The PDK used here is ASAP7 with modified .lib files: the timing, capacitance and power values were changed, while the .lef, .gds and wire RC files are unchanged. All results below are for the modified .lib, and differ from what the original PDK gives.

File: config.mk
export PLATFORM = asap7
export DESIGN_NAME = tcam_lookup_arb
export DESIGN_NICKNAME = d
export VERILOG_FILES = /design/src/rtl/tcam_pkg.sv /design/src/rtl/tcam_lookup_arb_rr_arb.sv /design/src/rtl/tcam_lookup_arb.sv
export SDC_FILE = /design/constraint.sdc
export NUM_CORES = 1
export LEC_CHECK = 0
export ABC_AREA = 0
export BUFFER_PORTS_ARGS = -buffer_cell BUFx2_ASAP7_75t_R
export CAP_MARGIN = 20
export CORE_MARGIN = 1.5
export CORE_UTILIZATION = 45
export CORNER = TC
export DETAILED_ROUTE_END_ITERATION = 10
export GPL_TIMING_DRIVEN = 0
export PLACE_DENSITY = 0.71
export RECOVER_POWER = 100
export SETUP_SLACK_MARGIN = 5.0
export SLEW_MARGIN = 10
export SYNTH_ARGS = -nofsm -noshare
export SYNTH_HDL_FRONTEND = slang
export SYNTH_SLANG_ARGS = --single-unit
export TC_NLDM_LIB_FILES = /design/modified/asap7sc7p5t_AO_RVT_TT_nldm_211120.lib /design/modified/asap7sc7p5t_INVBUF_RVT_TT_nldm_220122.lib /design/modified/asap7sc7p5t_OA_RVT_TT_nldm_211120.lib /design/modified/asap7sc7p5t_SIMPLE_RVT_TT_nldm_211120.lib /design/modified/asap7sc7p5t_SEQ_RVT_TT_nldm_220123.lib
File: constraint.sdc
# times in ps, capacitances in fF
create_clock -name clk -period 330 [get_ports clk]
set_clock_uncertainty 10 [all_clocks]
set_input_delay 16.5 -clock clk [delete_from_list [all_inputs] [get_ports clk]]
set_output_delay 16.5 -clock clk [all_outputs]
set_load 0.5 [all_outputs]
File: src/rtl/tcam_pkg.sv
// tcam_pkg: shared defaults, arbiter FSM states and the in-flight tag type
// used by tcam_lookup_arb and its round-robin arbiter.
package tcam_pkg;

  localparam int DEF_KEY_W    = 4;
  localparam int DEF_IDX_W    = 4;
  localparam int DEF_TCAM_LAT = 4;

  // Requester ids are sized for the largest supported requester count so the
  // tag type does not depend on the instance parameters.
  localparam int MAX_REQ = 8;
  localparam int ID_W    = $clog2(MAX_REQ);

  typedef enum logic [1:0] {
    RUN    = 2'd0,
    DRAIN  = 2'd1,
    PAUSED = 2'd2
  } arb_state_e;

  // One in-flight lookup: which requester owns the result coming back.
  typedef struct packed {
    logic            valid;
    logic [ID_W-1:0] id;
  } tag_t;

endpackage

File: src/rtl/tcam_lookup_arb_rr_arb.sv
// rr_arb: round-robin one-hot grant among NUM_REQ requesters. The search
// starts at the pointer and wraps; after a grant the pointer moves to the
// requester just past the winner, otherwise it holds.
module rr_arb #(
  parameter int NUM_REQ = 4
) (
  input  logic               clk,
  input  logic               reset,
  input  logic               en,
  input  logic [NUM_REQ-1:0] req,
  output logic [NUM_REQ-1:0] gnt
);

  localparam int PTR_W = (NUM_REQ > 1) ? $clog2(NUM_REQ) : 1;

  logic [PTR_W-1:0]   ptr, ptr_nxt;
  logic [NUM_REQ-1:0] hi, gnt_hi, gnt_lo;

  // Lowest requester at/above the pointer wins; if none, lowest overall (wrap)
  always_comb begin
    hi     = '0;
    gnt_hi = '0;
    gnt_lo = '0;
    for (int i = 0; i < NUM_REQ; i++)
      hi[i] = req[i] && (i >= int'(ptr));
    for (int i = NUM_REQ - 1; i >= 0; i--) begin
      if (hi[i]) begin
        gnt_hi    = '0;
        gnt_hi[i] = 1'b1;
      end
      if (req[i]) begin
        gnt_lo    = '0;
        gnt_lo[i] = 1'b1;
      end
    end
    gnt = !en ? '0 : (|hi ? gnt_hi : gnt_lo);
    ptr_nxt = ptr;
    for (int i = 0; i < NUM_REQ; i++)
      if (gnt[i]) ptr_nxt = (i == NUM_REQ - 1) ? '0 : PTR_W'(i + 1);
  end

  // Pointer register
  always_ff @(posedge clk or negedge reset) begin
    if (!reset) ptr <= '0;
    else        ptr <= ptr_nxt;
  end

endmodule

File: src/rtl/tcam_lookup_arb.sv
// tcam_lookup_arb: shares one fixed-latency TCAM lookup pipeline between
// NUM_REQ requesters. A round-robin grant feeds one key per cycle into an
// issue register; a tag shift register follows each key through the TCAM so
// the returned index is steered to its owner. pause drains the pipeline and
// reports paused once nothing is in flight.
// Optional: define TCAM_ARB_CHECK_EN to build the sticky err_lat checker that
// flags results arriving without a tag or tags arriving without a result.
module tcam_lookup_arb
  import tcam_pkg::*;
#(
  parameter int NUM_REQ  = 4,
  parameter int KEY_W    = DEF_KEY_W,
  parameter int IDX_W    = DEF_IDX_W,
  parameter int TCAM_LAT = DEF_TCAM_LAT
) (
  input  logic                     clk,
  input  logic                     reset,
  input  logic [NUM_REQ-1:0]       req_vld,
  input  logic [NUM_REQ*KEY_W-1:0] req_key,
  output logic [NUM_REQ-1:0]       req_rdy,
  output logic                     tcam_key_vld,
  output logic [KEY_W-1:0]         tcam_key,
  input  logic                     tcam_res_vld,
  input  logic [IDX_W-1:0]         tcam_res,
  output logic [NUM_REQ-1:0]       rsp_vld,
  output logic [IDX_W-1:0]         rsp_idx,
  input  logic                     pause,
  output logic                     paused,
  output logic                     err_lat
);

  arb_state_e          state, state_nxt;
  logic                grant_en;
  logic [NUM_REQ-1:0]  gnt;
  logic [KEY_W-1:0]    sel_key;
  logic [ID_W-1:0]     sel_id, issue_id;
  tag_t [TCAM_LAT:1]   tag_pipe;
  logic                pipe_empty;
  logic                deliver;
  logic [NUM_REQ-1:0]  ret_oh;

  // Grants only while running and not being asked to pause; held off while
  // reset is asserted so req_rdy reads 0 during reset.
  assign grant_en = reset && (state == RUN) && !pause;

  rr_arb #(.NUM_REQ(NUM_REQ)) u_arb (
    .clk   (clk),
    .reset (reset),
    .en    (grant_en),
    .req   (req_vld),
    .gnt   (gnt)
  );

  assign req_rdy = gnt;

  // Key and id of the granted requester (gnt is one-hot or zero)
  always_comb begin
    sel_key = '0;
    sel_id  = '0;
    for (int i = 0; i < NUM_REQ; i++)
      if (gnt[i]) begin
        sel_key = req_key[i*KEY_W +: KEY_W];
        sel_id  = ID_W'(i);
      end
  end

  // Issue register driving the TCAM; key holds when idle
  always_ff @(posedge clk or negedge reset) begin
    if (!reset) begin
      tcam_key_vld <= 1'b0;
      tcam_key     <= '0;
      issue_id     <= '0;
    end else begin
      tcam_key_vld <= |gnt;
      if (|gnt) begin
        tcam_key <= sel_key;
        issue_id <= sel_id;
      end
    end
  end

  // Tag shift register; stage TCAM_LAT lines up with tcam_res_vld
  always_ff @(posedge clk or negedge reset) begin
    if (!reset) begin
      tag_pipe <= '0;
    end else begin
      tag_pipe[1] <= '{valid: tcam_key_vld, id: issue_id};
      for (int s = 2; s <= TCAM_LAT; s++)
        tag_pipe[s] <= tag_pipe[s-1];
    end
  end

  // Nothing in flight: issue register and every tag stage empty
  always_comb begin
    pipe_empty = !tcam_key_vld;
    for (int s = 1; s <= TCAM_LAT; s++)
      if (tag_pipe[s].valid) pipe_empty = 1'b0;
  end

  // Results without a tag (e.g. launched before a reset) are dropped
  assign deliver = tcam_res_vld && tag_pipe[TCAM_LAT].valid;

  // One-hot owner of the result at the end of the tag pipe
  always_comb begin
    ret_oh = '0;
    for (int i = 0; i < NUM_REQ; i++)
      ret_oh[i] = (tag_pipe[TCAM_LAT].id == ID_W'(i));
  end

  // Response register: strobe to owner, index holds between responses
  always_ff @(posedge clk or negedge reset) begin
    if (!reset) begin
      rsp_vld <= '0;
      rsp_idx <= '0;
    end else begin
      rsp_vld <= deliver ? ret_oh : '0;
      if (deliver) rsp_idx <= tcam_res;
    end
  end

  // FSM state register
  always_ff @(posedge clk or negedge reset) begin
    if (!reset) state <= RUN;
    else        state <= state_nxt;
  end

  // FSM next state: dropping pause always wins back to RUN
  always_comb begin
    state_nxt = state;
    case (state)
      RUN:     if (pause) state_nxt = DRAIN;
      DRAIN: begin
        if (!pause)          state_nxt = RUN;
        else if (pipe_empty) state_nxt = PAUSED;
      end
      PAUSED:  if (!pause) state_nxt = RUN;
      default: state_nxt = RUN;
    endcase
  end

  // paused flop mirrors the PAUSED state
  always_ff @(posedge clk or negedge reset) begin
    if (!reset) paused <= 1'b0;
    else        paused <= (state_nxt == PAUSED);
  end

`ifdef TCAM_ARB_CHECK_EN
  // Sticky latency checker: result and last tag stage must always agree
  always_ff @(posedge clk or negedge reset) begin
    if (!reset)                                        err_lat <= 1'b0;
    else if (tcam_res_vld != tag_pipe[TCAM_LAT].valid) err_lat <= 1'b1;
  end
`else
  assign err_lat = 1'b0;
`endif

endmodule

File: asap7_excerpts/config.mk
# Some lines of asap7/config.mk
# The design's config.mk overrides what is set with ?=.
export DONT_USE_CELLS          = *x1p*_ASAP7* *xp*_ASAP7*
export DONT_USE_CELLS          += SDF* ICG*
export PLACE_DENSITY ?= 0.60
export MIN_ROUTING_LAYER       ?= M2
export MIN_CLK_ROUTING_LAYER   ?= M4
export MAX_ROUTING_LAYER       ?= M7
File: asap7_excerpts/tech.lef
# Some lines of asap7/lef/asap7_tech_1x_201209.lef
LAYER M1
  TYPE ROUTING ;
  DIRECTION VERTICAL ;
  PITCH 0.036 ;
  WIDTH 0.018 ;
END M1
LAYER M2
  TYPE ROUTING ;
  DIRECTION HORIZONTAL ;
  WIDTH 0.018 ;
  PITCH 0.045 0.036 ;
END M2
LAYER M3
  TYPE ROUTING ;
  DIRECTION VERTICAL ;
  PITCH 0.036 ;
  WIDTH 0.018 ;
END M3
LAYER M4
  TYPE ROUTING ;
  DIRECTION HORIZONTAL ;
  PITCH 0.048 ;
  WIDTH 0.024 ;
END M4
LAYER M5
  TYPE ROUTING ;
  DIRECTION VERTICAL ;
  PITCH 0.048 ;
  WIDTH 0.024 ;
END M5
LAYER M6
  TYPE ROUTING ;
  DIRECTION HORIZONTAL ;
  PITCH 0.064 ;
  WIDTH 0.032 ;
END M6
LAYER M7
  TYPE ROUTING ;
  DIRECTION VERTICAL ;
  PITCH 0.064 ;
  WIDTH 0.032 ;
  TYPE ROUTING ;
  DIRECTION VERTICAL ;
END M7
# Some lines of asap7/lef/asap7sc7p5t_28_R_1x_220121a.lef
SITE asap7sc7p5t
  CLASS CORE ;
  SIZE 0.054 BY 0.270 ;
END asap7sc7p5t
File: asap7_excerpts/setRC.tcl
# Some lines of asap7/setRC.tcl
# kohm/um and fF/um, for estimates until the routed wires are extracted.
set_layer_rc -layer M2 -resistance 4.62311E-02 -capacitance 1.84542E-01
set_layer_rc -layer M3 -resistance 3.63251E-02 -capacitance 1.53955E-01
set_layer_rc -layer M4 -resistance 2.03083E-02 -capacitance 1.89434E-01
set_layer_rc -layer M5 -resistance 1.93005E-02 -capacitance 1.71593E-01
set_layer_rc -layer M6 -resistance 1.18619E-02 -capacitance 1.76146E-01
set_layer_rc -layer M7 -resistance 1.25311E-02 -capacitance 1.47030E-01
set_wire_rc -signal -resistance 3.23151E-02 -capacitance 1.73323E-01
set_wire_rc -clock -resistance 5.13971E-02 -capacitance 1.44549E-01
File: asap7_excerpts/modified/cells.lib
/* Modified .lib (not the original ASAP7 values) */
/* An excerpt, not the whole library; the values are the modified ones that the flow read. It holds,
   for a selection of cell families, the type with the most total area after synthesis of the first
   run. Some cells of the worst setup path after layout of the first run are included. Some of that
   path's arcs have their delay table, with only the index points near the path's slews and loads.
   Further tables are examples, with their first few index points only. All files have the units and
   conditions of the first. Other cells, attributes and tables are omitted. */
/* /design/modified/asap7sc7p5t_AO_RVT_TT_nldm_211120.lib (modified) */
library (asap7sc7p5t_AO_RVT_TT_nldm_211120) {
  delay_model : table_lookup;
  capacitive_load_unit (1,ff);
  leakage_power_unit : "1pW";
  time_unit : "1ps";
  voltage_unit : "1V";
  input_threshold_pct_fall : 50;
  input_threshold_pct_rise : 50;
  nom_voltage : 0.7;
  output_threshold_pct_fall : 50;
  output_threshold_pct_rise : 50;
  slew_lower_threshold_pct_fall : 10;
  slew_lower_threshold_pct_rise : 10;
  slew_upper_threshold_pct_fall : 90;
  slew_upper_threshold_pct_rise : 90;
  lu_table_template (delay_template_7x7_x1) {
    variable_1 : input_net_transition;
    variable_2 : total_output_net_capacitance;
  }
  power_lut_template (power_template_7x7_x1) {
    variable_1 : input_transition_time;
    variable_2 : total_output_net_capacitance;
  }
  cell (AO22x1_ASAP7_75t_R) {
    area : 0.13122;
    leakage_power () {
      value : 159.029;
    }
    pin (Y) {
      direction : output;
      function : "(A1 * A2) + (B1 * B2)";
      timing () {
        related_pin : "A1";
        timing_sense : positive_unate;
        timing_type : combinational;
        cell_rise (delay_template_7x7_x1) {
          index_1 ("5, 10");
          index_2 ("0.72, 1.44");
          values ( \
            "20.6275, 24.1501", \
            "21.7896, 25.3095" \
          );
        }
      }
      internal_power () {
        related_pin : "B2";
        when : "(!A1 * !A2 * B1)";
        rise_power (power_template_7x7_x1) {
          index_1 ("5, 10, 20");
          index_2 ("0.72, 1.44");
          values ( \
            "0.165998, 0.172802", \
            "0.161472, 0.167581", \
            "0.153822, 0.157843" \
          );
        }
      }
    }
    pin (A1) {
      direction : input;
      capacitance : 0.515135;
      rise_capacitance : 0.515135;
      fall_capacitance : 0.514376;
    }
    pin (A2) {
      direction : input;
      capacitance : 0.563835;
      rise_capacitance : 0.557877;
      fall_capacitance : 0.563835;
    }
    pin (B1) {
      direction : input;
      capacitance : 0.547766;
      rise_capacitance : 0.547766;
      fall_capacitance : 0.540393;
    }
    pin (B2) {
      direction : input;
      capacitance : 0.58435;
      rise_capacitance : 0.58435;
      fall_capacitance : 0.58407;
    }
  }
}
/* /design/modified/asap7sc7p5t_INVBUF_RVT_TT_nldm_220122.lib (modified) */
library (asap7sc7p5t_INVBUF_RVT_TT_nldm_211120) {
  lu_table_template (delay_template_7x7_x1) {
    variable_1 : input_net_transition;
    variable_2 : total_output_net_capacitance;
  }
  power_lut_template (power_template_7x7_x1) {
    variable_1 : input_transition_time;
    variable_2 : total_output_net_capacitance;
  }
  cell (BUFx6f_ASAP7_75t_R) {
    area : 0.1458;
    leakage_power () {
      value : 671.206;
    }
    pin (Y) {
      direction : output;
      function : "A";
      timing () {
        related_pin : "A";
        timing_sense : positive_unate;
        timing_type : combinational;
        cell_rise (delay_template_7x7_x1) {
          index_1 ("10, 20");
          index_2 ("2.88, 5.76");
          values ( \
            "23.3163, 26.7477", \
            "28.0102, 31.4277" \
          );
        }
      }
    }
    pin (A) {
      direction : input;
      capacitance : 1.51562;
      rise_capacitance : 1.51413;
      fall_capacitance : 1.51562;
    }
  }
  cell (INVx1_ASAP7_75t_R) {
    area : 0.04374;
    leakage_power () {
      value : 100.271;
    }
    pin (Y) {
      direction : output;
      function : "!A";
      internal_power () {
        related_pin : "A";
        rise_power (power_template_7x7_x1) {
          index_1 ("5, 10, 20");
          index_2 ("0.72, 1.44");
          values ( \
            "0.161696, 0.165927", \
            "0.154595, 0.158587", \
            "0.152105, 0.154628" \
          );
        }
      }
    }
    pin (A) {
      direction : input;
      capacitance : 0.731515;
      rise_capacitance : 0.731515;
      fall_capacitance : 0.731183;
    }
  }
  cell (INVx5_ASAP7_75t_R) {
    area : 0.10206;
    pin (Y) {
      direction : output;
      function : "!A";
      timing () {
        related_pin : "A";
        timing_sense : negative_unate;
        timing_type : combinational;
        cell_rise (delay_template_7x7_x1) {
          index_1 ("20, 40");
          index_2 ("2.88, 5.76, 11.52");
          values ( \
            "12.3712, 16.2223, 22.2409", \
            "16.4966, 21.9133, 30.0723" \
          );
        }
      }
    }
    pin (A) {
      direction : input;
      capacitance : 3.43084;
      rise_capacitance : 3.4302;
      fall_capacitance : 3.43084;
    }
  }
}
/* /design/modified/asap7sc7p5t_OA_RVT_TT_nldm_211120.lib (modified) */
library (asap7sc7p5t_OA_RVT_TT_nldm_211120) {
  lu_table_template (delay_template_7x7_x1) {
    variable_1 : input_net_transition;
    variable_2 : total_output_net_capacitance;
  }
  cell (OA21x2_ASAP7_75t_R) {
    area : 0.10206;
    leakage_power () {
      value : 469.45;
    }
    pin (Y) {
      direction : output;
      function : "(A1 * B) + (A2 * B)";
      timing () {
        related_pin : "A1";
        timing_sense : positive_unate;
        timing_type : combinational;
        cell_rise (delay_template_7x7_x1) {
          index_1 ("5, 10, 20");
          index_2 ("1.44, 2.88");
          values ( \
            "29.4489, 34.5978", \
            "31.5722, 36.7177", \
            "36.1939, 41.2612" \
          );
        }
      }
    }
    pin (A1) {
      direction : input;
      capacitance : 0.75437;
      rise_capacitance : 0.744117;
      fall_capacitance : 0.75437;
    }
    pin (A2) {
      direction : input;
      capacitance : 0.795452;
      rise_capacitance : 0.794137;
      fall_capacitance : 0.795452;
    }
    pin (B) {
      direction : input;
      capacitance : 0.778809;
      rise_capacitance : 0.778809;
      fall_capacitance : 0.768551;
    }
  }
}
/* /design/modified/asap7sc7p5t_SIMPLE_RVT_TT_nldm_211120.lib (modified) */
library (asap7sc7p5t_SIMPLE_RVT_TT_nldm_211120) {
  lu_table_template (delay_template_7x7_x1) {
    variable_1 : input_net_transition;
    variable_2 : total_output_net_capacitance;
  }
  cell (AND2x2_ASAP7_75t_R) {
    area : 0.08748;
    leakage_power () {
      value : 241.155;
    }
    pin (Y) {
      direction : output;
      function : "(A * B)";
    }
    pin (A) {
      direction : input;
      capacitance : 0.63799;
      rise_capacitance : 0.63799;
      fall_capacitance : 0.620536;
    }
    pin (B) {
      direction : input;
      capacitance : 0.694745;
      rise_capacitance : 0.694353;
      fall_capacitance : 0.694745;
    }
  }
  cell (AND3x4_ASAP7_75t_R) {
    area : 0.20412;
    pin (Y) {
      direction : output;
      function : "(A * B * C)";
      timing () {
        related_pin : "C";
        timing_sense : positive_unate;
        timing_type : combinational;
        cell_fall (delay_template_7x7_x1) {
          index_1 ("20, 40, 80");
          index_2 ("2.88, 5.76");
          values ( \
            "32.0402, 35.4973", \
            "39.4626, 42.8928", \
            "51.793, 55.46" \
          );
        }
      }
    }
    pin (A) {
      direction : input;
      capacitance : 1.31328;
      rise_capacitance : 1.31141;
      fall_capacitance : 1.31328;
    }
    pin (B) {
      direction : input;
      capacitance : 1.25775;
      rise_capacitance : 1.25775;
      fall_capacitance : 1.20961;
    }
    pin (C) {
      direction : input;
      capacitance : 1.29992;
      rise_capacitance : 1.29992;
      fall_capacitance : 1.25038;
    }
  }
  cell (NAND3x2_ASAP7_75t_R) {
    area : 0.2916;
    leakage_power () {
      value : 488.999;
    }
    pin (Y) {
      direction : output;
      function : "(!A) + (!B) + (!C)";
      timing () {
        related_pin : "A";
        timing_sense : negative_unate;
        timing_type : combinational;
        cell_rise (delay_template_7x7_x1) {
          index_1 ("5, 10");
          index_2 ("1.44, 2.88, 5.76");
          values ( \
            "16.1179, 21.2683, 30.9756", \
            "18.8137, 23.9851, 33.7825" \
          );
        }
      }
    }
    pin (A) {
      direction : input;
      capacitance : 2.67028;
      rise_capacitance : 2.662;
      fall_capacitance : 2.67028;
    }
    pin (B) {
      direction : input;
      capacitance : 2.61021;
      rise_capacitance : 2.61021;
      fall_capacitance : 2.50739;
    }
    pin (C) {
      direction : input;
      capacitance : 2.40852;
      rise_capacitance : 2.40852;
      fall_capacitance : 2.2904;
    }
  }
  cell (NOR2x1_ASAP7_75t_R) {
    area : 0.08748;
    leakage_power () {
      value : 192.027;
    }
    pin (Y) {
      direction : output;
      function : "(!A * !B)";
      timing () {
        related_pin : "A";
        timing_sense : negative_unate;
        timing_type : combinational;
        cell_rise (delay_template_7x7_x1) {
          index_1 ("5, 10, 20");
          index_2 ("0.72, 1.44");
          values ( \
            "9.21118, 11.9957", \
            "10.7035, 13.51", \
            "13.0728, 16.1957" \
          );
        }
      }
    }
    pin (A) {
      direction : input;
      capacitance : 1.41192;
      rise_capacitance : 1.35888;
      fall_capacitance : 1.41192;
    }
    pin (B) {
      direction : input;
      capacitance : 1.43422;
      rise_capacitance : 1.43422;
      fall_capacitance : 1.43074;
    }
  }
  cell (OR3x1_ASAP7_75t_R) {
    area : 0.08748;
    leakage_power () {
      value : 180.779;
    }
    pin (Y) {
      direction : output;
      function : "(A) + (B) + (C)";
    }
    pin (A) {
      direction : input;
      capacitance : 0.857688;
      rise_capacitance : 0.857688;
      fall_capacitance : 0.854647;
    }
    pin (B) {
      direction : input;
      capacitance : 0.80194;
      rise_capacitance : 0.785527;
      fall_capacitance : 0.80194;
    }
    pin (C) {
      direction : input;
      capacitance : 0.802355;
      rise_capacitance : 0.784411;
      fall_capacitance : 0.802355;
    }
  }
  cell (OR5x1_ASAP7_75t_R) {
    area : 0.11664;
    pin (Y) {
      direction : output;
      function : "(A) + (B) + (C) + (D) + (E)";
      timing () {
        related_pin : "B";
        timing_sense : positive_unate;
        timing_type : combinational;
        cell_fall (delay_template_7x7_x1) {
          index_1 ("10, 20");
          index_2 ("1.44, 2.88");
          values ( \
            "51.8538, 60.0352", \
            "54.2569, 62.4471" \
          );
        }
      }
    }
    pin (A) {
      direction : input;
      capacitance : 0.749158;
      rise_capacitance : 0.749158;
      fall_capacitance : 0.747181;
    }
    pin (B) {
      direction : input;
      capacitance : 0.681017;
      rise_capacitance : 0.664326;
      fall_capacitance : 0.681017;
    }
    pin (C) {
      direction : input;
      capacitance : 0.678609;
      rise_capacitance : 0.661439;
      fall_capacitance : 0.678609;
    }
    pin (D) {
      direction : input;
      capacitance : 0.679522;
      rise_capacitance : 0.662709;
      fall_capacitance : 0.679522;
    }
    pin (E) {
      direction : input;
      capacitance : 0.733619;
      rise_capacitance : 0.715588;
      fall_capacitance : 0.733619;
    }
  }
  cell (TIEHIx1_ASAP7_75t_R) {
    area : 0.04374;
    leakage_power () {
      value : 1.7712;
    }
    pin (H) {
      direction : output;
      function : "1";
    }
  }
}
/* /design/modified/asap7sc7p5t_SEQ_RVT_TT_nldm_220123.lib (modified) */
library (asap7sc7p5t_SEQ_RVT_TT_nldm_220123) {
  lu_table_template (delay_template_7x7) {
    variable_1 : input_net_transition;
    variable_2 : total_output_net_capacitance;
  }
  power_lut_template (passive_power_template_7x1) {
    variable_1 : input_transition_time;
  }
  cell (DFFASRHQNx1_ASAP7_75t_R) {
    area : 0.37908;
    leakage_power () {
      value : 776.213;
    }
    pin (QN) {
      direction : output;
      function : "IQN";
      timing () {
        related_pin : "CLK";
        timing_sense : non_unate;
        timing_type : rising_edge;
        cell_fall (delay_template_7x7) {
          index_1 ("40, 80");
          index_2 ("0.72, 1.44, 2.88, 5.76");
          values ( \
            "56.7389, 61.9937, 70.1765, 82.2685", \
            "64.1179, 69.3901, 77.5752, 89.6705" \
          );
        }
      }
    }
    pin (CLK) {
      direction : input;
      capacitance : 0.541592;
      rise_capacitance : 0.541592;
      fall_capacitance : 0.539482;
      internal_power () {
        when : "(!D * !RESETN * !SETN * !QN)";
        rise_power (passive_power_template_7x1) {
          index_1 ("5, 10");
          values ( \
            "0.275024, 0.272031" \
          );
        }
      }
    }
    pin (D) {
      direction : input;
      capacitance : 0.657164;
      rise_capacitance : 0.657164;
      fall_capacitance : 0.653743;
    }
    pin (RESETN) {
      direction : input;
      capacitance : 0.865554;
      rise_capacitance : 0.865554;
      fall_capacitance : 0.862669;
    }
    pin (SETN) {
      direction : input;
      capacitance : 1.26296;
      rise_capacitance : 1.26037;
      fall_capacitance : 1.26296;
    }
    ff (IQN,IQNN) {
      clear : "!SETN";
      clocked_on : "CLK";
      next_state : "!D";
      preset : "!RESETN";
    }
  }
}
# results with the modified .lib
Word-level counts from Yosys, hierarchy flattened:

Cells that the tools add are included.

* logic and storage cells: 68
* bits in latches: 0
* memory bits (writable): 0
* register bits after elaboration: 37
* bits of input ports: 28
* memories kept: 0
* output and inout port bits: 19
* memory bits (read-only): 0

* multiplexer cells: 30
* add/sub/neg operators: 0
* equality and inequality tests: 6
* bitwise gates (word level): 0
* multiply operators: 0
* div/mod/pow operators: 0
* reduce and logical (&&, ||, !) cells: 13
* shifts and indexed selects: 0
* magnitude comparators: 3

Operators by type and width (number)
* 2-to-1 mux 4 bit: 14
* 2-to-1 mux 2 bit: 10
* OR reduction 4 bit: 2
* == test 3 x 2 -> 1 bit (second input constant): 2
* logical AND 1 bit: 6
* one-hot mux 2 bit (3 select lines): 1
* 2-to-1 mux 1 bit: 5
* == test 2 bit (second input constant): 2
* >= comparator 1 x 2 -> 1 bit (first input constant): 2
* nonzero test 4 bit: 1
* == test 3 x 1 -> 1 bit (second input constant): 1
* zero test 3 bit: 1
* == test 2 x 1 -> 1 bit (second input constant): 1
* >= comparator 2 bit (first input constant): 1
* zero test 1 bit: 2
* zero test 2 bit: 1

Longest topological paths before layout:

Gate-level depths: netlist of the first run.

* word-level depth: 11
* depth in mapped cells: 7
* mapped depth without buffers: 6

Cells and area by module:

From an unflattened synthesis of the first run, not the netlist that was laid out.

* cells, all modules: 150
* area total of the unflattened synthesis: 21.987 sq um

Modules (own cells, without submodules)
* tcam_lookup_arb: seq. area each 10.993 sq um, times used 1, area each 18.312 sq um, cells each 118
* rr_arb: seq. area each 0.758 sq um, times used 1, area each 3.674 sq um, cells each 32

Worst setup path after synthesis of the first run:

OpenSTA, ideal clock, no wires.

* path type: reg-to-reg
* from: register u_arb.ptr[1]
* to: register u_arb.ptr[0]
* path buffers: 1
* slack: 15.7 ps
* period minus slack after synthesis: 314.3 ps
* cell stages (with the launch flop): 8
* library setup time: 19.0 ps
* data required time: 301.0 ps
* data arrival time: 285.4 ps
* path through: DFFASRHQNx1 > BUFx6f > AND3x2 > OR5x1 > OR3x2 > INVx5 > OR3x1 > AND3x2

* elaborated cells between the ends (all ways): 16

RTL lines
* start: declaration: line tcam_lookup_arb_rr_arb.sv:16 `logic [PTR_W-1:0] ptr, ptr_nxt;`
* start signal: assignment: line tcam_lookup_arb_rr_arb.sv:45 `else ptr <= ptr_nxt;`
* >= comparator 2 bit: line tcam_lookup_arb_rr_arb.sv:25 `hi[i] = req[i] && (i >= int'(ptr));`
* logical AND 1 bit: line tcam_lookup_arb_rr_arb.sv:25
* 2-to-1 mux 4 bit (3 in series): line tcam_lookup_arb_rr_arb.sv:27 `if (hi[i]) begin`
* 2-to-1 mux 4 bit (*) (2 in series): line tcam_lookup_arb_rr_arb.sv:36 `gnt = !en ? '0 : (|hi ? gnt_hi : gnt_lo);`
* via req_rdy[2]: line tcam_lookup_arb.sv:20 `output logic [NUM_REQ-1:0] req_rdy,`
* 2-to-1 mux 2 bit (2 in series): line tcam_lookup_arb_rr_arb.sv:39 `if (gnt[i]) ptr_nxt = (i == NUM_REQ - 1) ? '0 : PTR_W'(i + 1);`

The timed path passes the listed nets; every way through them passes the cells marked *.
A chain may end at the register's enable or synchronous reset.

Worst setup path after layout of the first run:

* from: register u_arb.ptr[1]
* to: output req_rdy[2]

* longest elaborated chain between the ends: 7
* elaborated cells between the ends (all ways): 12

RTL lines (line)
* >= comparator 2 bit: tcam_lookup_arb_rr_arb.sv:25
* logical AND 1 bit: tcam_lookup_arb_rr_arb.sv:25
* 2-to-1 mux 4 bit (3 in series): tcam_lookup_arb_rr_arb.sv:27
* 2-to-1 mux 4 bit (*) (2 in series): tcam_lookup_arb_rr_arb.sv:36
* end: declaration: tcam_lookup_arb.sv:20

Mark *: on every way between the ends. The rest lies on a longest branch, timed or not.

The excerpt's cells in the synthesized netlist of the first run:

Cells by type
* DFFASRHQNx1: number 31, area of all instances 11.751 sq um
* INVx1: number 36, area of all instances 1.575 sq um
* AO22x1: number 8, area of all instances 1.050 sq um
* NOR2x1: number 7, area of all instances 0.612 sq um
* NAND3x2: number 2, area of all instances 0.583 sq um
* AND2x2: number 5, area of all instances 0.437 sq um
* OR3x1: number 4, area of all instances 0.350 sq um
* OA21x2: number 3, area of all instances 0.306 sq um
* BUFx6f: number 2, area of all instances 0.292 sq um
* OR5x1: number 1, area of all instances 0.117 sq um
* INVx5: number 1, area of all instances 0.102 sq um
* TIEHIx1: number 1, area of all instances 0.044 sq um
* types not in the excerpt (17): number 37, area of all instances 3.951 sq um
* all cells: number 138, area of all instances 21.170 sq um

Cell delays on the worst setup path of the routed design of the first run:

With extracted wires. A load is pins plus wire; the timer also models wire resistance, so a delay can differ from the table's value at that load.

* path type: reg-to-output
* launch clock arrival: 79.6 ps

Arcs
* DFFASRHQNx1: pins CLK to QN, transitions rise to fall, wire delay to the input 0.0 ps, input slew 47.6 ps, load 1.64 fF, arc delay 64.5 ps
* BUFx6f: pins A to Y, transitions fall to fall, wire delay to the input 0.1 ps, input slew 26.5 ps, load 8.07 fF, arc delay 38.0 ps
* AND3x4: pins C to Y, transitions fall to fall, wire delay to the input 1.1 ps, input slew 21.3 ps, load 1.98 fF, arc delay 31.4 ps
* OR5x1: pins B to Y, transitions fall to fall, wire delay to the input 0.2 ps, input slew 10.2 ps, load 1.49 fF, arc delay 52.1 ps
* OR3x2: pins A to Y, transitions fall to fall, wire delay to the input 0.2 ps, input slew 25.0 ps, load 4.68 fF, arc delay 51.9 ps
* INVx5: pins A to Y, transitions fall to rise, wire delay to the input 0.5 ps, input slew 30.5 ps, load 2.56 fF, arc delay 13.9 ps
* BUFx6f: pins A to Y, transitions rise to rise, wire delay to the input 0.3 ps, input slew 15.3 ps, load 0.78 fF, arc delay 23.3 ps

* data arrival time: 357.2 ps
* data required time: 303.5 ps
* slack: -53.7 ps

# results with the modified .lib
==> results.ini, run 1 <==
[outcome]
failed_checks=setup timing
outcome=complete, but fails checks

[worst_setup_path]
end_kind=output pin
required_ps=304
critPathArrivalTime_ps=357
start_kind=flip-flop
worstPathMaxFanout=7
critPathKind=flip-flop to output pin

[layout]
regArea_um2=11.8
layout.nets=300
mostFrequentLayoutCell=BUFx2
diodes=0
fillCellCount=208
final_cell_mix=BUFx2 (83), INVx1 (35), DFFASRHQNx1 (31), TIEHIx1 (31), BUFx3 (16)
multi_input_area_um2=7.39
area_growth_syn_to_layout_pct=53.9
drive_gt1_frac=0.493
stdcell_count=320
finish.instance_area_um2=32.6

[power]
p_int_mw=0.396
ir_worst_vdd_mv=3.71
comb_power_share=0.475
switching_power_mw=0.179
power_density_nw_per_um2=17700
power.share.switching=0.311
seqPwrFrac=0.351
power_leakage_nw=45.9
clockPowerShare=0.174

[sta]
max_freq_mhz=2610
period_share=1.16
tightest_slew_ps=209
period_needed_ps=384
maxSlewHeadroom=0.347
hold_viol_final=0
fin_ws_ps=-53.7
setup_violations=13
rsz0062_at_grt=true
drv_slew=0

[floorplan]
ioPinCount=47
die_h_um=9.86
die_w_um=9.86
start_util=0.480
coreArea_um2=44.1
die_area_um2=97.2
rows=24

[global_routing]
overflow=0
grt_usage=0.0623
grt_max_degree=32
grt_pass1_vias=1723
grt_pass1_wl_um=778

[worst_hold_path]
worstHoldPathType=input port to flip-flop

[clock_network]
cts_buffers=5
cts_buffer_depth=2
htree_levels=2
root_buffer=BUFx2
cts_tree=done
clock_latency_ps=80
clkSinkCount=31
clk_pin_slew_ps=48

[route]
ant_nets=0
via_count=1740
routedWlPerCell_um=1.60
drtIter0Drc=7
totalWireLength_um=513
first_pass_iters=2
vias_per_cell=5.44
drc=0

[synthesis]
syn_inst=138
synthTopCellsByArea=DFFASRHQNx1 (56%), INVx1 (7.4%), AO22x1 (5.0%), AO221x2 (3.8%), NOR2x1 (2.9%)
yosys.area.top_type_share=0.555
seq_area_frac_synth=0.555
yosysUniqueCellTypes=29
synth_area_um2=21.2
synth_area_leader_cell=DFFASRHQNx1
yosysWarnings=1
ys_ff_latch=31
avgSynthCellArea_um2=0.153

[place]
port_buffers=45
gp_congestion=0.500
dpl_cell_area_um2=27.2
place_inst=261
post-place-ws_ps=-44.8
hpwl_um=322

[job]
drv_cap=0

-- synthesized netlist by cell type (all sizes together) --
cell type and n:
INV 41, DFFASRHQN 31, AO22 8, AND3 7, NOR2 7, AO21 6
AND2 5, AO221 5, OR3 5, AND4 3, AOI211 3, BUF 3
NAND3 3, OA21 3, NAND2 2, AOI21 1, OAI21 1, OR4 1
OR5 1, TIEHI 1, TIELO 1
-- cells by family after synthesis --
logic type / count (synthesis) / share of synthesized area
AND/OR/NAND/NOR: 34 / 0.170
AO/OA/AOI/OAI: 27 / 0.163
other: 2 / 0.00413
flip-flops: 31 / 0.555
buffers and inverters: 44 / 0.108
-- critical path: stages (launching register included) --
cell and delay (ps):
DFFASRHQNx1 64, BUFx6f 38, AND3x4 31, OR5x1 52, OR3x2 52, INVx5 14
BUFx6f 23
-- path summary, 6_finish.rpt --
kind,from,end,slack (ps),depth (start not counted)
max reg2reg,u_arb.ptr[0]$_DFFE_PN0P_,tcam_key[0]$_DFFE_PN0P_,-41,8
min in group asynchronous,reset,issue_id[1]$_DFFE_PN0P_,8,2
min,tcam_res[0],rsp_idx[0]$_DFFE_PN0P_,4,4
max,u_arb.ptr[1]$_DFFE_PN0P_,req_rdy[2],-54,6
max in group asynchronous,reset,tcam_key[0]$_DFFE_PN0P_,257,2
min reg2reg,tag_pipe[9]$_DFF_PN0_,tag_pipe[13]$_DFF_PN0_,29,1
-- power by group through the flow --
stage	Combinational (mW)	Clock [mW]	Sequential (mW)
detailed placement	0.222	0	0.206
floorplan	0.169	0	0.203
CTS	0.258	0.101	0.202
finish	0.273	0.100	0.202
global route	0.284	0.104	0.205
global placement	0.219	0	0.206
-- metal layers --
metal	global-route usage	routed length, um
M5	0.0300	34
M7	0	0
M6	0	0
M3	0.127	267
M2	0.124	170
M4	0.0240	40
-- flip-flops by register name (all words and copies together) (netlist names) --
register      flops
state             1
paused            1
tag_pipe         12
tcam_key_vld      1
u_arb.ptr         2
rsp_vld           4
tcam_key          4
issue_id          2
rsp_idx           4
-- area by class of cell --
type | instances | area share
plain buffers | 3 | 0.0112
clock buffers | 7 | 0.0228
inverters | 41 | 0.0595
multi-input cells | 61 | 0.227
flip-flops and latches | 31 | 0.361
well taps | 48 | 0.0430
tie cells | 32 | 0.0430
repair buffers | 97 | 0.233
-- stage by stage --
step / setup TNS, ps / utilization / power [mW] / hold WS [ps]
after CTS: -371 / 0.721 / 0.561 / 0.308
after detailed placement: -402 / 0.616 / 0.428 / 36.0
after global routing: -537 / 0.739 / 0.593 / 1.27
after global placement: -380 / 0.616 / 0.425 / 35.6
final: -445 / 0.739 / 0.576 / 4.35
after floorplan: 0 / - / 0.373 / -12.5
-- timing repair --
action,CTS,global route
gates cloned,0,0
hold buffers,34,2
setup endpoints to repair,9,13
setup buffers,14,2
pin swaps,10,8
resized for setup,4,10
endpoints found under the hold margin,42,2
Note: power is estimated with default switching activity, not from simulation.
==> run 2: changes to the inputs <==
- CORE_UTILIZATION: 45 -> 52
- PLACE_DENSITY: 0.71 -> 0.8
# results with the modified .lib
==> results.ini, run 2 (synthesis results as in run 1) <==
[place]
port_buffers=45  ; unchanged
hpwl_um=327  ; +1.8%
gp_congestion=0.518  ; +3.6%
dpl_cell_area_um2=27.1  ; -0.21%

[power]
switching_power_mw=0.179  ; -0.20%
power.share.switching=0.309  ; -0.00266
power_density_nw_per_um2=17700  ; +0.21%
comb_power_share=0.481  ; +0.006
total_power_mw=0.579  ; +0.66%
ir_worst_vdd_mv=6.34  ; +71%
power_leakage_nw=46.4  ; +1.2%
p_int_mw=0.401  ; +1.0%
clockPowerShare=0.171  ; -0.003
seqPwrFrac=0.348  ; -0.003

[clock_network]
root_buffer=BUFx2
clkSinkCount=31  ; unchanged
htree_levels=2  ; unchanged
cts_tree=done
clk_pin_slew_ps=45  ; -3 ps
cts_buffer_depth=2  ; unchanged
cts_buffers=5  ; unchanged
clock_latency_ps=78  ; -2 ps

[worst_hold_path]
holdPathStages=5  ; +1
worstHoldPathType=input port to flip-flop

[sta]
max_freq_mhz=2600  ; -0.26%
fin_ws_ps=-54.7  ; -0.988 ps
setup_violations=13  ; unchanged
period_share=1.17  ; +0.00299
maxSlewHeadroom=0.342  ; -0.00545
hold_viol_final=0  ; unchanged
rsz0062_at_grt=true
tightest_slew_ps=211  ; +1.74 ps
period_needed_ps=385  ; +0.988 ps
drv_slew=0  ; unchanged

[outcome]
outcome=complete, but fails checks
failed_checks=setup timing

[layout]
diodes=0  ; unchanged
regMostFlops=tag_pipe
final_cell_mix=BUFx2 (85), INVx1 (36), DFFASRHQNx1 (31), TIEHIx1 (31), BUFx3 (15)
layout.nets=302  ; +0.67%
fillCellCount=156  ; -25%
area_growth_syn_to_layout_pct=54.6
mostFrequentLayoutCell=BUFx2
finalCoreUtilization=0.834  ; +0.0952
drive_gt1_frac=0.498  ; +0.00553
largest_reg_flops=12  ; unchanged
finish.instance_area_um2=32.7  ; +0.45%

[worst_setup_path]
worst_path_largest_cell_delay_ps=64  ; about the same
worstRegToRegCells=8  ; unchanged
critPathKind=flip-flop to output pin
start_kind=flip-flop
critPathArrivalTime_ps=358  ; about the same
cp_slowest_cell=DFFASRHQNx1
cp_num_cells=6  ; unchanged
crit_chain=BUFx6f, AND3x2, OR5x1, OR3x2, INVx5, BUFx2
path_buf_inv=3  ; unchanged
end_kind=output pin
required_ps=304  ; about the same
worstPathMaxFanout=6  ; -1
critPathTopFamily=simple AND/OR/NAND/NOR gates

[floorplan]
rows=23  ; -4.2%
die_area_um2=88.0  ; -9.5%
start_util=0.540  ; +0.0594
ioPinCount=47  ; unchanged
die_h_um=9.38  ; -4.8%
die_w_um=9.38  ; -4.8%
coreArea_um2=39.2  ; -11%

[global_routing]
grt_usage=0.0692  ; +0.00685
overflow=0  ; unchanged
grt_max_degree=32  ; unchanged
grt_pass1_vias=1698  ; -1.5%
grt_pass1_wl_um=783  ; +0.64%

[route]
via_count=1764  ; +1.4%
drc=0  ; unchanged
vias_per_cell=5.50  ; +1.1%
first_pass_iters=4  ; +2
totalWireLength_um=502  ; -2.1%
ant_nets=0  ; unchanged
drtIter0Drc=48  ; +41
routedWlPerCell_um=1.56  ; -2.4%

[job]
drv_cap=0  ; unchanged

## run 2: power by group through the flow
stage	registers (mW)	clock network (mW)	logic (mW)
2_1_floorplan	0.203	0	0.169
3_5_place_dp	0.207	0	0.223
3_3_place_gp	0.205	0	0.219
6_report	0.202	0.0991	0.279
5_1_grt	0.205	0.104	0.289
4_1_cts	0.202	0.0994	0.263
## run 2: area by class of cell
class / instances / area (um^2) / share of cell area
Tie cell: 32 / 1.40 / 0.0428
Buffer: 3 / 0.365 / 0.0111
Inverter: 41 / 1.92 / 0.0588
Sequential cell: 31 / 11.8 / 0.359
Tap cell: 46 / 1.34 / 0.0410
Multi-Input combinational cell: 61 / 7.29 / 0.223
Timing Repair Buffer: 99 / 7.87 / 0.241
Clock buffer: 8 / 0.787 / 0.0241
## run 2: per-stage QoR
stage | setup slack [ps] | instances | TNS (ps) | hold slack [ps]
after floorplan | 15.7 | 168 | 0 | -12.5
after global placement | -37.3 | 259 | -307 | 36.0
after detailed placement | -44.2 | 259 | -382 | 36.6
after CTS | -49.1 | 312 | -327 | 0.286
after global routing | -64.8 | 321 | -665 | 0.378
final | -54.7 | 321 | -558 | 3.96
## run 2: worst min-delay path, stage by stage
cell and delay [ps]:
BUFx2 21, BUFx2 26, INVx1 17, OR4x1 21
INVx1 9
## run 2: what timing repair did
| item | CTS | global route |
|---|---|---|
| hold buffers | 33 | 3 |
| gates resized for setup | 5 | 5 |
| setup buffers | 12 | 6 |
| endpoints found under the hold margin | 42 | 3 |
| setup endpoints to repair | 9 | 13 |
| pin swaps | 9 | 6 |
## run 2: worst paths after layout
path                                           from                      end  slack, ps
min in group asynchronous                     reset   rsp_idx[1]$_DFFE_PN0P_         12
max in group asynchronous                     reset     rsp_vld[0]$_DFF_PN0_        252
min reg2reg                   tag_pipe[0]$_DFF_PN0_    tag_pipe[4]$_DFF_PN0_         30
min                                    tcam_res_vld     rsp_vld[3]$_DFF_PN0_          4
max                        u_arb.ptr[0]$_DFFE_PN0P_               req_rdy[2]        -55
max reg2reg                u_arb.ptr[0]$_DFFE_PN0P_  tcam_key[1]$_DFFE_PN0P_        -45
## run 2: routing by layer
layer	GRT usage	routed length, um	vias up
M7	0	0	-
M6	0	0	0
M5	0.0319	27	0
M4	0.0340	64	24
M3	0.149	260	131
M2	0.122	150	931
M1	-	-	678
==> run 3: changes to the inputs <==
- ABC_CLOCK_PERIOD_IN_PS: not set -> 330
- REMOVE_ABC_BUFFERS: not set -> 1
- SKIP_LAST_GASP: not set -> 1
# results with the modified .lib
==> results.ini, run 3 (synthesis results as in run 1) <==
[floorplan]
die_h_um=9.38  ; unchanged
start_util=0.540  ; unchanged
die_area_um2=88.0  ; unchanged
rows=23  ; unchanged
ioPinCount=47  ; unchanged
coreArea_um2=39.2  ; unchanged
die_w_um=9.38  ; unchanged

[layout]
finish.instance_area_um2=32.1  ; -2.0%
regMostFlops=tag_pipe
fillCellCount=171  ; +9.6%
diodes=0  ; unchanged
final_cell_mix=BUFx2 (87), INVx1 (35), DFFASRHQNx1 (31), TIEHIx1 (31), BUFx3 (16)
mostFrequentLayoutCell=BUFx2
layout.nets=300  ; -0.66%
area_growth_syn_to_layout_pct=51.5
regArea_um2=11.8  ; unchanged
multi_input_area_um2=7.23  ; -0.80%
stdcell_count=319  ; -0.62%
largest_reg_flops=12  ; unchanged
drive_gt1_frac=0.491  ; -0.00734

[route]
drc=0  ; unchanged
ant_nets=0  ; unchanged
drtIter0Drc=25  ; -48%
first_pass_iters=2  ; -2
via_count=1789  ; +1.4%
routedWlPerCell_um=1.62  ; +3.8%
totalWireLength_um=518  ; +3.2%
vias_per_cell=5.61  ; +2.1%

[clock_network]
clk_pin_slew_ps=52  ; +8 ps
clkSinkCount=31  ; unchanged
root_buffer=BUFx2
htree_levels=2  ; unchanged
cts_buffers=5  ; unchanged
cts_buffer_depth=2  ; unchanged
cts_tree=done
clock_latency_ps=83  ; +5 ps

[sta]
setup_violations=11  ; -2
rsz0062_at_grt=true
tightest_slew_ps=211  ; +0.677 ps
holdWs_ps=5.62  ; +1.66 ps
max_freq_mhz=2670  ; +2.9%
drv_slew=0  ; unchanged
hold_viol_final=0  ; unchanged
period_share=1.13  ; -0.0325
maxSlewHeadroom=0.340  ; -0.00211
fin_ws_ps=-44.0  ; +10.7 ps
period_needed_ps=374  ; -10.7 ps

[worst_setup_path]
worstPathMaxFanout=6  ; unchanged
rr_startpoint=u_arb.ptr[1]$_DFFE_PN0P_
worstRegToRegCells=7  ; -1
critPathArrivalTime_ps=347  ; -11 ps
end_kind=output pin
crit_end=req_rdy[2]
start_kind=flip-flop
required_ps=304  ; about the same
crit_start=u_arb.ptr[0]$_DFFE_PN0P_
ff2ff_setup_slack_ps=-32  ; +13 ps
reg2reg_to=tcam_key[1]$_DFFE_PN0P_
critPathKind=flip-flop to output pin

[place]
gp_congestion=0.525  ; +1.4%
place_inst=256  ; -1.2%
dpl_cell_area_um2=26.7  ; -1.3%
post-place-ws_ps=-46.4  ; -2.17 ps
port_buffers=45  ; unchanged
hpwl_um=336  ; +2.7%

[global_routing]
grt_usage=0.0702  ; +0.000965
grt_max_degree=32  ; unchanged
grt_pass1_vias=1789  ; +5.4%
overflow=0  ; unchanged
grt_pass1_wl_um=772  ; -1.4%

[power]
ir_worst_vdd_mv=5.62  ; -11%
power_leakage_nw=44.2  ; -4.9%
power_density_nw_per_um2=17400  ; -1.8%
total_power_mw=0.558  ; -3.7%

[outcome]
outcome=complete, but fails checks
failed_checks=setup timing

[worst_hold_path]
worstHoldPathType=input port to flip-flop
min_from=req_key[0]

[job]
drv_cap=0  ; unchanged

run 3: report_power, final:
| part | switching [mW] | internal [mW] |
|---|---|---|
| Sequential | 0.0367 | 0.172 |
| Combinational | 0.0988 | 0.155 |
| Clock | 0.0476 | 0.0477 |
run 3: what timing repair did:
item / CTS / global route
endpoints found under the setup margin: 9 / 13
pin swaps: 13 / 5
endpoints found under the hold margin: 42 / 1
setup buffers: 11 / 4
hold buffers: 39 / 1
gates resized for setup: 5 / 3
run 3: layer usage:
layer / vias to the layer above / routed length [um] / track usage
M4: 44 / 55 / 0.0340
M3: 124 / 272 / 0.151
M2: 947 / 147 / 0.120
M5: 0 / 42 / 0.0382
M7: - / 0 / 0
M1: 674 / - / -
M6: 0 / 0 / 0
run 3: critical path, stage by stage, from the launching register on:
cell,delay (ps)
DFFASRHQNx1,87
AND3x2,34
OR5x1,53
OR3x2,50
INVx5,15
BUFx6f,24
run 3: final cells by class:
cell class                      count  share of cell area
Multi-Input combinational cell     61               0.225
Clock inverter                      2             0.00545
Sequential cell                    31               0.366
Tie cell                           32              0.0436
Inverter                           41              0.0605
Clock buffer                        6              0.0177
Tap cell                           46              0.0418
Timing Repair Buffer              100               0.239
run 3: through the flow:
| stage | util | setup TNS [ps] |
|---|---|---|
| after floorplan | - | 0 |
| after global placement | 0.682 | -358 |
| after detailed placement | 0.682 | -400 |
| after CTS | 0.802 | -260 |
| after global routing | 0.818 | -426 |
| final | 0.818 | -323 |
run 3: how the worst min path moves through the flow:
| stage | to | slack [ps] | cells after the start |
|---|---|---|---|
| after CTS | paused$_DFF_PN0_ | 2 | 4 |
| after global routing | tcam_key[0]$_DFFE_PN0P_ | 1 | 4 |
| after global placement | tag_pipe[12]$_DFF_PN0_ | 36 | 1 |
| after detailed placement | tag_pipe[13]$_DFF_PN0_ | 36 | 1 |
| after floorplan | issue_id[0]$_DFFE_PN0P_ | -13 | 0 |
| final | tcam_key[0]$_DFFE_PN0P_ | 6 | 4 |
